$ cat src/rtl/riscv_ctrl_pkg.sv
// Shared encodings for the multicycle RISC-V control path.
package riscv_ctrl_pkg;

  typedef enum logic [3:0] {
    S_FETCH, S_DECODE, S_MEMADR, S_MEMREAD, S_MEMWB, S_MEMWRITE,
    S_EXECR, S_EXECI, S_ALUWB, S_BEQ, S_JAL, S_ERROR
  } state_t;

  localparam logic [6:0] OP_LW    = 7'b0000011;
  localparam logic [6:0] OP_SW    = 7'b0100011;
  localparam logic [6:0] OP_RTYPE = 7'b0110011;
  localparam logic [6:0] OP_ITYPE = 7'b0010011;
  localparam logic [6:0] OP_BEQ   = 7'b1100011;
  localparam logic [6:0] OP_JAL   = 7'b1101111;

  // Extend unit select, also consumed by the datapath's extend unit.
  localparam logic [1:0] IMM_I = 2'b00;
  localparam logic [1:0] IMM_S = 2'b01;
  localparam logic [1:0] IMM_B = 2'b10;
  localparam logic [1:0] IMM_J = 2'b11;

  localparam logic [1:0] ALUOP_ADD   = 2'b00;
  localparam logic [1:0] ALUOP_SUB   = 2'b01;
  localparam logic [1:0] ALUOP_FUNCT = 2'b10;

  localparam logic [2:0] ALU_ADD = 3'b000;
  localparam logic [2:0] ALU_SUB = 3'b001;
  localparam logic [2:0] ALU_AND = 3'b010;
  localparam logic [2:0] ALU_OR  = 3'b011;
  localparam logic [2:0] ALU_SLT = 3'b101;

  localparam logic [1:0] RES_ALUOUT    = 2'b00;
  localparam logic [1:0] RES_DATA      = 2'b01;
  localparam logic [1:0] RES_ALURESULT = 2'b10;

  localparam logic [1:0] SRCA_PC    = 2'b00;
  localparam logic [1:0] SRCA_OLDPC = 2'b01;
  localparam logic [1:0] SRCA_A     = 2'b10;

  localparam logic [1:0] SRCB_B    = 2'b00;
  localparam logic [1:0] SRCB_IMM  = 2'b01;
  localparam logic [1:0] SRCB_FOUR = 2'b10;

  // Immediate format depends only on the opcode, never on the state.
  function automatic logic [1:0] imm_sel(input logic [6:0] op);
    case (op)
      OP_SW:   return IMM_S;
      OP_BEQ:  return IMM_B;
      OP_JAL:  return IMM_J;
      default: return IMM_I;
    endcase
  endfunction

endpackage

$ cat src/rtl/alu_decoder.sv
// Maps ALUOp plus instruction fields onto the ALU operation select.
module alu_decoder
  import riscv_ctrl_pkg::*;
(
  input  logic [1:0] i_alu_op,
  input  logic [2:0] i_funct3,
  input  logic       i_op5,
  input  logic       i_funct7b5,
  output logic [2:0] o_alu_control,
  output logic       o_bad_funct
);

  // Unsupported funct3 falls back to add and raises the bad flag.
  always_comb begin
    o_alu_control = ALU_ADD;
    o_bad_funct   = 1'b0;
    case (i_alu_op)
      ALUOP_SUB: o_alu_control = ALU_SUB;
      ALUOP_FUNCT: begin
        case (i_funct3)
          3'b000:  o_alu_control = (i_op5 & i_funct7b5) ? ALU_SUB : ALU_ADD;
          3'b010:  o_alu_control = ALU_SLT;
          3'b110:  o_alu_control = ALU_OR;
          3'b111:  o_alu_control = ALU_AND;
          default: o_bad_funct   = 1'b1;
        endcase
      end
      default: o_alu_control = ALU_ADD;
    endcase
  end

endmodule

$ cat src/rtl/multicycle_controller.sv
// Moore control FSM for the shared multicycle RISC-V datapath.
module multicycle_controller
  import riscv_ctrl_pkg::*;
(
  input  logic       clk,
  input  logic       rst_n,
  input  logic [6:0] op,
  input  logic [2:0] funct3,
  input  logic       funct7b5,
  input  logic       zero,
  output logic       pcWrite,
  output logic       adrSrc,
  output logic       memWrite,
  output logic       irWrite,
  output logic [1:0] resultSrc,
  output logic [1:0] aluSrcA,
  output logic [1:0] aluSrcB,
  output logic [1:0] immSrc,
  output logic       regWrite,
  output logic [2:0] aluControl,
  output logic       illegal
);

  state_t     r_state, w_next;
  logic       r_illegal;
  logic       w_pc_update, w_branch, w_mem_write, w_ir_write, w_reg_write;
  logic [1:0] w_alu_op;
  logic       w_bad_funct;

  // State register; reset parks the FSM in FETCH.
  always_ff @(posedge clk or negedge rst_n) begin
    if (!rst_n) r_state <= S_FETCH;
    else        r_state <= w_next;
  end

  // Next-state decode.
  always_comb begin
    w_next = r_state;
    case (r_state)
      S_FETCH:  w_next = S_DECODE;
      S_DECODE: begin
        case (op)
          OP_LW, OP_SW: w_next = S_MEMADR;
          OP_RTYPE:     w_next = S_EXECR;
          OP_ITYPE:     w_next = S_EXECI;
          OP_BEQ:       w_next = S_BEQ;
          OP_JAL:       w_next = S_JAL;
          default:      w_next = S_ERROR;
        endcase
      end
      S_MEMADR:  w_next = (op == OP_SW) ? S_MEMWRITE : S_MEMREAD;
      S_MEMREAD: w_next = S_MEMWB;
      S_EXECR, S_EXECI, S_JAL: w_next = S_ALUWB;
      S_MEMWB, S_MEMWRITE, S_ALUWB, S_BEQ: w_next = S_FETCH;
      S_ERROR:   w_next = S_ERROR;
      default:   w_next = S_FETCH;
    endcase
  end

  // Moore outputs per state; everything defaults to 0.
  always_comb begin
    w_pc_update = 1'b0;
    w_branch    = 1'b0;
    w_mem_write = 1'b0;
    w_ir_write  = 1'b0;
    w_reg_write = 1'b0;
    adrSrc      = 1'b0;
    resultSrc   = RES_ALUOUT;
    aluSrcA     = SRCA_PC;
    aluSrcB     = SRCB_B;
    w_alu_op    = ALUOP_ADD;
    case (r_state)
      S_FETCH: begin
        w_ir_write = 1'b1; w_pc_update = 1'b1;
        aluSrcB = SRCB_FOUR; resultSrc = RES_ALURESULT;
      end
      S_DECODE:   begin aluSrcA = SRCA_OLDPC; aluSrcB = SRCB_IMM; end
      S_MEMADR:   begin aluSrcA = SRCA_A;     aluSrcB = SRCB_IMM; end
      S_MEMREAD:  adrSrc = 1'b1;
      S_MEMWB:    begin resultSrc = RES_DATA; w_reg_write = 1'b1; end
      S_MEMWRITE: begin adrSrc = 1'b1; w_mem_write = 1'b1; end
      S_EXECR:    begin aluSrcA = SRCA_A; aluSrcB = SRCB_B;   w_alu_op = ALUOP_FUNCT; end
      S_EXECI:    begin aluSrcA = SRCA_A; aluSrcB = SRCB_IMM; w_alu_op = ALUOP_FUNCT; end
      S_ALUWB:    w_reg_write = 1'b1;
      S_BEQ:      begin aluSrcA = SRCA_A; w_alu_op = ALUOP_SUB; w_branch = 1'b1; end
      S_JAL: begin
        aluSrcA = SRCA_OLDPC; aluSrcB = SRCB_FOUR; w_pc_update = 1'b1;
      end
      default: ;
    endcase
  end

  alu_decoder u_alu_dec (
    .i_alu_op      (w_alu_op),
    .i_funct3      (funct3),
    .i_op5         (op[5]),
    .i_funct7b5    (funct7b5),
    .o_alu_control (aluControl),
    .o_bad_funct   (w_bad_funct)
  );

  // Sticky illegal flag: bad opcode on entry to ERROR, or bad funct3 in EXEC.
  always_ff @(posedge clk or negedge rst_n) begin
    if (!rst_n)                              r_illegal <= 1'b0;
    else if (w_next == S_ERROR || w_bad_funct) r_illegal <= 1'b1;
  end

  // Write enables are masked by reset so an abort drops them immediately.
  assign pcWrite  = rst_n & (w_pc_update | (w_branch & zero));
  assign irWrite  = rst_n & w_ir_write;
  assign regWrite = rst_n & w_reg_write;
  assign memWrite = rst_n & w_mem_write;
  assign immSrc   = imm_sel(op);
  assign illegal  = r_illegal;

endmodule

$ cat config.mk
export PLATFORM = asap7
export DESIGN_NAME = multicycle_controller
export DESIGN_NICKNAME = d
export VERILOG_FILES = /design/src/rtl/riscv_ctrl_pkg.sv /design/src/rtl/alu_decoder.sv /design/src/rtl/multicycle_controller.sv
export SDC_FILE = /design/constraint.sdc
export NUM_CORES = 1
export LEC_CHECK = 0
export BUFFER_PORTS_ARGS = -buffer_cell BUFx4_ASAP7_75t_R
export CAP_MARGIN = 20
export CORE_AREA = 2 2 6.4 6.6
export CORNER = TC
export DETAILED_ROUTE_END_ITERATION = 12
export DIE_AREA = 0 0 8.4 8.6
export HOLD_SLACK_MARGIN = 3.0
export PLACE_DENSITY_LB_ADDON = 0.1
export SLEW_MARGIN = 20
export SYNTH_ARGS = -nofsm -noshare
export SYNTH_HDL_FRONTEND = slang
export SYNTH_SLANG_ARGS = --single-unit
$ cat constraint.sdc
# times in ps, capacitances in fF
create_clock -name clk -period 580 [get_ports clk]
set_clock_uncertainty 10 [all_clocks]
set_input_delay 116 -clock clk [delete_from_list [all_inputs] [get_ports clk]]
set_output_delay 116 -clock clk [all_outputs]
set_load 5 [all_outputs]
=== Word level (Yosys, flattened, before mapping) ===
Cells that the tools add are included.

* Word-level logic and storage cells: 64
* Output and inout bits: 17
* Register bits after elaboration: 5

* Mux-type cells: 19
* Bitwise logic cells: 7
* Equality and inequality tests: 23
* Reductions and logical operators: 13

{| class="wikitable"
|+ Operators by type and width
! cell !! number
|-
| one-hot mux 4 bit (6 select lines) || 1
|-
| == test 4 bit (second input constant) || 5
|-
| one-hot mux 4 bit (5 select lines) || 1
|-
| == test 4 x 3 -> 1 bit (second input constant) || 4
|-
| one-hot mux 2 bit (2 select lines) || 4
|-
| == test 7 x 6 -> 1 bit (second input constant) || 2
|-
| == test 7 bit (second input constant) || 2
|-
| one-hot mux 3 bit (4 select lines) || 1
|-
| OR reduction 2 bit || 6
|-
| two-way mux 1 bit || 9
|-
| == test 4 x 2 -> 1 bit (second input constant) || 2
|-
| OR reduction 4 bit || 2
|-
| == test 7 x 2 -> 1 bit (second input constant) || 1
|-
| == test 7 x 5 -> 1 bit (second input constant) || 1
|-
| bitwise AND 1 bit || 6
|-
| == test 3 bit (second input constant) || 2
|-
| one-hot mux 2 bit (3 select lines) || 1
|-
| one-hot mux 3 bit (2 select lines) || 1
|-
| OR reduction 3 bit || 2
|-
| == test 4 x 1 -> 1 bit (second input constant) || 1
|-
| logical NOT 4 bit || 1
|-
| == test 3 x 2 -> 1 bit (second input constant) || 1
|-
| logical NOT 3 bit || 1
|-
| two-way mux 3 bit || 1
|-
| other kinds (4) || 4
|}

=== Logic depth before layout (Yosys ltp) ===
Gate-level depths: netlist of run 1.

* Depth after elaboration: 6
* Mapped depth: 6
* Depth with buffers taken out: 5

=== Cells and area by module ===
From an unflattened synthesis of run 1, not the netlist that was laid out.

* Cells, all modules: 86
* Area total of the unflattened synthesis: 9.652 um2

{| class="wikitable"
|+ By module, submodules not included
! module !! times used !! area an instance (um2) !! cells each
|-
| multicycle_controller || 1 || 8.500 || 72
|-
| alu_decoder || 1 || 1.152 || 14
|}

=== Worst setup path before layout of run 1 ===
Ideal clock, no wire load.

* Path kind: input port to output port
* Start point: input op[1]
* End point: output immSrc[0]
* Stages: 5
* Path slack: 214.3 ps
* Arrival time: 239.7 ps
* Path through: NAND2x1 > OR4x1 > INVx1 > AO21x1 > AND3x1

* Cells in the longest elaborated chain, start to end: 2
* Elaborated cells between the ends (all ways): 4
* Those cells by class: 3 x eq/ne; 1 x mux

{| class="wikitable"
|+ RTL lines
! element !! RTL line !! text
|-
| start: declaration || multicycle_controller.sv:7 || <nowiki>input logic [6:0] op,</nowiki>
|-
| == test 7 bit or == test 7 x 6 -> 1 bit (tied branches) || riscv_ctrl_pkg.sv:46 || <nowiki>case (op)</nowiki>
|-
| one-hot mux 2 bit (3 select lines) (*) || riscv_ctrl_pkg.sv:46 ||
|-
| end: declaration || multicycle_controller.sv:18 || <nowiki>output logic [1:0] immSrc,</nowiki>
|}

Mark *: on every way between the ends. The rest lies on a longest branch, timed or not.

=== Worst setup path in the final report of run 1 ===
* Start point: register r_state[0]
* End point: output pcWrite

* Cells in the longest elaborated chain, start to end: 5
* Elaborated cells between the ends (all ways): 9
* Those cells by class: 2 x eq/ne; 2 x mux; 3 x bitwise; 2 x reduce/logical

{| class="wikitable"
|+ RTL lines
! element !! RTL line !! text
|-
| start: declaration || multicycle_controller.sv:24 || <nowiki>state_t r_state, w_next;</nowiki>
|-
| start signal: assignment || multicycle_controller.sv:33 || <nowiki>else r_state <= w_next;</nowiki>
|-
| == test 4 bit or logical NOT 4 bit (tied branches) || multicycle_controller.sv:72 || <nowiki>case (r_state)</nowiki>
|-
| OR reduction 2 bit (no source line) or two-way mux 1 bit (tied branches) || -- ||
|-
| two-way mux 1 bit or bitwise AND 1 bit (tied branches) || multicycle_controller.sv:72, multicycle_controller.sv:109 ||
|-
| bitwise OR 1 bit (*) || multicycle_controller.sv:109 || <nowiki>assign pcWrite = rst_n & (w_pc_update | (w_branch & zero));</nowiki>
|-
| bitwise AND 1 bit (*) || multicycle_controller.sv:109 ||
|-
| end: declaration || multicycle_controller.sv:11 || <nowiki>output logic pcWrite,</nowiki>
|}

Marks and branches as above.

==> results of run 1 <==
==> synthesized netlist by cell type, types with 3 or more instances <==
cell,count,share of area [%]
AND2x2,5,4.8
AND3x1,12,12
DFFASRHQNx1,5,21
BUFx2,3,2.4
OR3x1,3,2.9
OAI21x1,3,3.8
NAND2x1,3,2.9
INVx1,11,5.3
AND4x1,7,7.9
AO21x1,9,8.7
==> worst reg2reg max path: stages (launching register included) <==
cell and delay, ps:
DFFASRHQNx1 95, INVx1 47, AND2x2 37, AND3x1 29
AO32x1 33, AO31x2 24
==> power breakdown <==
group          switching [mW]  leakage, nW  internal (mW)
logic                  0.0499         10.4         0.0474
clock network         0.00436        0.273        0.00690
registers              0.0135        0.867         0.0150
==> state kept, by name, indices dropped and copies added, names as in the netlist <==
signal	cells
r_state	4
illegal	1
==> routing by layer <==
metal | global-route usage [%] | up-vias | routed length [um]
M7 | 0 | - | 0
M6 | 0 | 0 | 0
M5 | 2.11 | 0 | 13
M4 | 3.26 | 13 | 42
M3 | 7.95 | 73 | 112
M2 | 7.90 | 480 | 72
M1 | - | 355 | -
==> logic make-up (layout without fill, tap and decap cells) <==
| kind of cell | Yosys count | in the layout |
|---|---|---|
| and+or+nand+nor | 37 | 37 |
| AOI/OAI and AO/OA | 21 | 21 |
| DFF | 5 | 5 |
| other | 1 | 5 |
| xor gates and xnor gates | 2 | 2 |
| buffers and inverters | 17 | 45 |
==> final timing paths <==
check | start | to | slack [ps]
worst max register to register | r_state[0] | illegal | 289
worst min register to register | illegal | illegal | 73
worst min-delay path | rst_n | illegal | 67
worst max-delay path | r_state[0] | pcWrite | 145
min in group clk | illegal | illegal | 73
max in group asynchronous | rst_n | r_state[2] | 477
==> cell type report <==
type	instances	area, sq um	area share, %
inverter	11	0.481	3.70
tap	32	0.933	7.17
timing repair buffer	30	3.06	23.5
sequential	5	1.90	14.6
tie	5	0.219	1.68
clock buffer	4	0.292	2.24
multi-input combinational	60	6.14	47.1
==> through the flow <==
| stage | utilization, % | hold WS (ps) | area, sq um |
|---|---|---|---|
| after detailed placement | 68.2 | 71.9 | 12.7 |
| after global placement | 68.2 | 72.4 | 12.7 |
| after CTS | 69.8 | 66.7 | 13.0 |
| after floorplan | - | 73.3 | 9.27 |
| final | 69.8 | 66.6 | 13.0 |
| after global routing | 69.8 | 66.8 | 13.0 |
==> run metrics, run 1 <==
final wirelength 242 um; clock root buffer BUFx2; share of layout cells above drive strength 1 41.7%; Slew Viols, Final 0; CP Capture Type primary output; Peak Freq 2300 MHz; area delta synth->final 43.1%; CTS tree done; Final period util 75.0%; DRT Pass-1 Iters 2; final setup fails 0; RePlAce Congestion 0.530; worst endpoint required time 454 ps; post-CTS sizing 0; post-synthesis sequential area ratio 20.8%; worst-path maximum fanout 13; adder-cell area share of the yosys netlist 0%; fin nets 130; Synth Area per Inst 0.110 sq um; Main synth FF type DFFASRHQNx1; largest family of logic cells by synthesized area simple AND/OR/NAND/NOR gates; crit path cell chain INVx1, AND2x2, AO21x1, AO21x1, AND3x1, BUFx4; Core Box Area 18.7 sq um; endpoints failing hold 0; Hold Path Class in2async; Worst Path Arrival 309 ps; Startpoint Class register; All-Layer GR Usage 4.30%; cell family with most CP delay flip-flops; row count 16; VDD IR-drop max 0.00375 V; initial core utilization 48.8%; Leak 11.5 nW; Final HPWL DP 208 um; Critical-path top delay cell DFFASRHQNx1; die width 8.40 um; Crit path buffers/inverters 2; clock latency on the worst-skew pair 36 ps; max incr delay on CP 95 ps; commonest non-fill, non-tap cells in the layout BUFx4, AND3x1, INVx1; dpl ws 174 ps; Post-CTS Hold Fix Bufs 0; minimum clock period 435 ps; Routed WL per cell 1.65 um; status finished clean; vias in the first global route 888; Die ar. 72.2 sq um; Compound-Gate Fraction of Synth Area 26.4%; initial drt markers 16; pin count of the biggest net entering global routing 17; critical path type reg2out; Max-Cap Viols 0; worst slew pin tran 118 ps; setup_tns 0 ps; ys async rst share 100%; ANT cells 0; Tot Pwr 0.137 mW; final non-filler cell total 147; Yosys reg bits 5; IO Pins 31; P per Cell Area 10500 nW/um^2; YS warnings 1; DR DRC count 0; Fill cells 120; Max-slew headroom 63.1%; commonest non-fill, non-tap cell in the layout BUFx4; simple-gate area share of the yosys netlist 37.5%; via count 921; setup ws final 145 ps; Via density 6.27; clk sinks 5; most frequent CP cell AO21x1; placed insts 143; Max clock buf depth 2; CTS clk-pin slew, worst paths 13 ps; R2R cell count 5; CTS Buf Count 3; Worst path depth 6; GR Overflow Total 0; post-route ant nets 0; Post-CTS Setup Inserts 0; Cells after Synth 83; Port-buffer cells 30; first-pass GRT wire length 411 um; Chip Height 8.60 um; post-synthesis cell type count 25; cell area after synthesis 9.10 sq um; XOR/XNOR share of the synthesized area 3.53%; H-Tree Depth 1; RSZ-0062 raised after global routing false
No activity file was read; power rests on OpenSTA's default activity.
==> inputs of run 2 (changes only) <==
--- a/config.mk
+++ b/config.mk
@@ -5,12 +5,13 @@
 export SDC_FILE = /design/constraint.sdc
 export NUM_CORES = 1
 export LEC_CHECK = 0
+export ABC_AREA = 1
 export BUFFER_PORTS_ARGS = -buffer_cell BUFx4_ASAP7_75t_R
 export CAP_MARGIN = 20
-export CORE_AREA = 2 2 6.4 6.6
+export CORE_AREA = 2 2 6.6 6.8
 export CORNER = TC
 export DETAILED_ROUTE_END_ITERATION = 12
-export DIE_AREA = 0 0 8.4 8.6
+export DIE_AREA = 0 0 8.6 8.8
 export HOLD_SLACK_MARGIN = 3.0
 export PLACE_DENSITY_LB_ADDON = 0.1
 export SLEW_MARGIN = 20
==> constraint.sdc (replaced) <==
# times in ps, capacitances in fF
create_clock -name clk -period 400 [get_ports clk]
set_clock_uncertainty 10 [all_clocks]
set_input_delay 80 -clock clk [delete_from_list [all_inputs] [get_ports clk]]
set_output_delay 80 -clock clk [all_outputs]
set_load 5 [all_outputs]
==> run 2 against run 1 <==
Worst hold slack worse by 34 ps. Area after synthesis rose by 4.2%. Largest cell class unchanged. Final area increased by 6.8%. Power increased by 49%. Non-clock buffer count did not move. Clock power is 40% higher. Critical endpoint is now aluSrcB[0]. Cell count increased by 10%. Via count decreased by 6.5%. Sequential power increased by 19%. Combinational power is 59% higher. Synthesized cell count rose by 9.6%. Core utilization is 3.0 points lower.
==> run metrics, run 2 <==
H-Tree Depth 1 (unchanged); Tot Pwr 0.204 mW (was 0.137 mW); r2r startpoint r_state[0] (unchanged); worst slew pin tran 78.7 ps (was 118 ps); post-CTS sizing 0 (unchanged); share of layout cells above drive strength 1 40.6% (was 41.7%); M3 WL 118 um (was 112 um); post-synthesis sequential area ratio 20.0% (was 20.8%); clock root buffer BUFx2 (unchanged); commonest non-fill, non-tap cells in the layout BUFx4, INVx1, NAND2x1 (was BUFx4, AND3x1, INVx1); max incr delay on CP 77 ps (was 95 ps); Multi-input gate area 6.55 sq um (was 6.14 sq um); Worst Path Arrival 268 ps (was 309 ps); endpoints failing hold 0 (unchanged); vias in the first global route 833 (was 888); minimum clock period 358 ps; CTS clk-pin slew, worst paths 12 ps (was 13 ps); main area contributors after synthesis DFFASRHQNx1, NAND2x1, INVx1 (was DFFASRHQNx1, AND3x1, AO21x1); cell area after synthesis 9.48 sq um (was 9.10 sq um); Yosys reg bits 5 (unchanged); row count 17 (was 16); Via density 5.31 (was 6.27); Peak Freq 2790 MHz; fin nets 143 (was 130); commonest non-fill, non-tap cell in the layout BUFx4 (unchanged); setup_tns 0 ps (unchanged); CTS Buf Count 3 (unchanged); Synth top area share 20.0% (was 20.8%); post-synthesis cell type count 25 (unchanged); R2R cell count 7 (was 5); final setup fails 0 (unchanged); RSZ-0062 raised after global routing false (unchanged); worst endpoint required time 310 ps (was 454 ps); critical path type reg2out (unchanged); Max-Cap Viols 0 (unchanged); initial drt markers 14 (was 16); register area 1.90 sq um (unchanged); CTS tree done (unchanged); clk sinks 5 (unchanged); GR Overflow Total 0 (unchanged); R2R Setup Slk 165 ps (was 289 ps); first-pass GRT wire length 371 um (was 411 um); final core utilization 66.8% (was 69.8%); Post-CTS Setup Inserts 0 (unchanged); Fill cells 139 (was 120); Post-CTS Hold Fix Bufs 0 (unchanged); setup ws final 41.6 ps (was 145 ps); crit path cell chain AND2x4, NAND3x1, INVx1, AO221x2, BUFx4 (was INVx1, AND2x2, AO21x1, AO21x1, AND3x1, BUFx4); DR DRC count 0 (unchanged); dpl ws 81.3 ps (was 174 ps); Hold Path Class in2async (unchanged); hold slack 32.8 ps (was 66.6 ps); post-route ant nets 0 (unchanged); pin count of the biggest net entering global routing 10 (was 17); Die ar. 75.7 sq um (was 72.2 sq um); area delta synth->final 46.8% (was 43.1%); Port-buffer cells 30 (unchanged); Max-slew headroom 75.4% (was 63.1%); Slew Viols, Final 0 (unchanged); via count 861 (was 921); Chip Height 8.80 um (was 8.60 um); IO Pins 31 (unchanged); Main synth FF type DFFASRHQNx1 (unchanged); Startpoint Class register (unchanged); CP Capture Type primary output (unchanged); All-Layer GR Usage 3.59% (was 4.30%); final wirelength 229 um (was 242 um); VDD IR-drop max 0.00494 V (was 0.00375 V); Critical-path top delay cell DFFASRHQNx1 (unchanged); P per Cell Area 14700 nW/um^2 (was 10500 nW/um^2); area leader, netlist DFFASRHQNx1 (unchanged); ANT cells 0 (unchanged); Final period util 89.6%; max FFs per register 4 (unchanged); ys async rst share 100% (unchanged); clock latency on the worst-skew pair 35 ps (was 36 ps); DRT M2 WL 75 um (was 72 um); Synth Area per Inst 0.104 sq um (was 0.110 sq um); Largest Register r_state (unchanged); die width 8.60 um (was 8.40 um); DRT Pass-1 Iters 2 (unchanged); Routed WL per cell 1.41 um (was 1.65 um); r2r endpoint illegal (unchanged); worst-path maximum fanout 7 (was 13); status finished clean (unchanged); YS warnings 1 (unchanged); initial core utilization 45.5% (was 48.8%); RePlAce Congestion 0.501 (was 0.530); Core Box Area 20.8 sq um (was 18.7 sq um); Max clock buf depth 2 (unchanged); Synth top cells by count INVx1, NAND2x1, AND3x1, NOR2x1 (was AND3x1, INVx1, AO21x1); Leak 12.3 nW (was 11.5 nW); M4 wire len 22 um (was 42 um); Final HPWL DP 210 um (was 208 um); Cells after Synth 91 (was 83)
run 2: worst max-delay path by stage:
stage,startpoint,to,slack [ps]
after floorplan,r_state[3],aluSrcB[0],114
after global placement,r_state[3],aluSrcB[0],83
after detailed placement,r_state[3],aluSrcB[0],81
after CTS,r_state[3],aluSrcB[0],42
after global routing,r_state[3],aluSrcB[0],34
final,r_state[3],aluSrcB[0],42
run 2: cell type report:
type                            instances  share of cell area [%]
Multi-Input combinational cell         65                    47.1
Timing Repair Buffer                   30                    22.0
Sequential cell                         5                    13.6
Tap cell                               34                    7.13
Inverter                               19                    6.50
Clock buffer                            4                    2.10
Tie cell                                5                    1.57
run 2: cell families (layout without fill, tap and decap cells):
kind of cell           after synthesis  after routing  synth area share (%)
AOI/OAI and AO/OA                   19             19                  21.8
buffers and inverters               20             53                  10.5
DFF                                  5              5                  20.0
other                                1              5                 0.462
and+or+nand+nor                     46             46                  47.2
run 2: metrics by stage:
stage          cells  cell area (sq um)
2_1_floorplan     95               9.65
3_3_place_gp     158               13.6
3_5_place_dp     158               13.6
4_1_cts          162               13.9
5_1_grt          162               13.9
6_report         162               13.9
run 2: power by group:
part | switching [mW] | internal (mW)
logic | 0.0895 | 0.0650
clock network | 0.00576 | 0.00999
registers | 0.0121 | 0.0218
total | 0.107 | 0.0968
run 2: worst max-delay path: cells and delay by family (launching register included):
| kind | cells | cell delay, ps |
|---|---|---|
| AOI/OAI and AO/OA | 1 | 39 |
| buffers and inverters | 2 | 53 |
| DFF | 1 | 77 |
| and+or+nand+nor | 2 | 62 |
run 2: layer usage:
| metal | part of all wire, % | track usage [%] | up-vias |
|---|---|---|---|
| M7 | 0 | 0 | - |
| M6 | 0 | 0 | 0 |
| M5 | 5.2 | 1.31 | 0 |
| M4 | 9.6 | 1.69 | 19 |
| M3 | 52 | 8.10 | 51 |
| M2 | 33 | 6.22 | 431 |
| M1 | - | - | 360 |
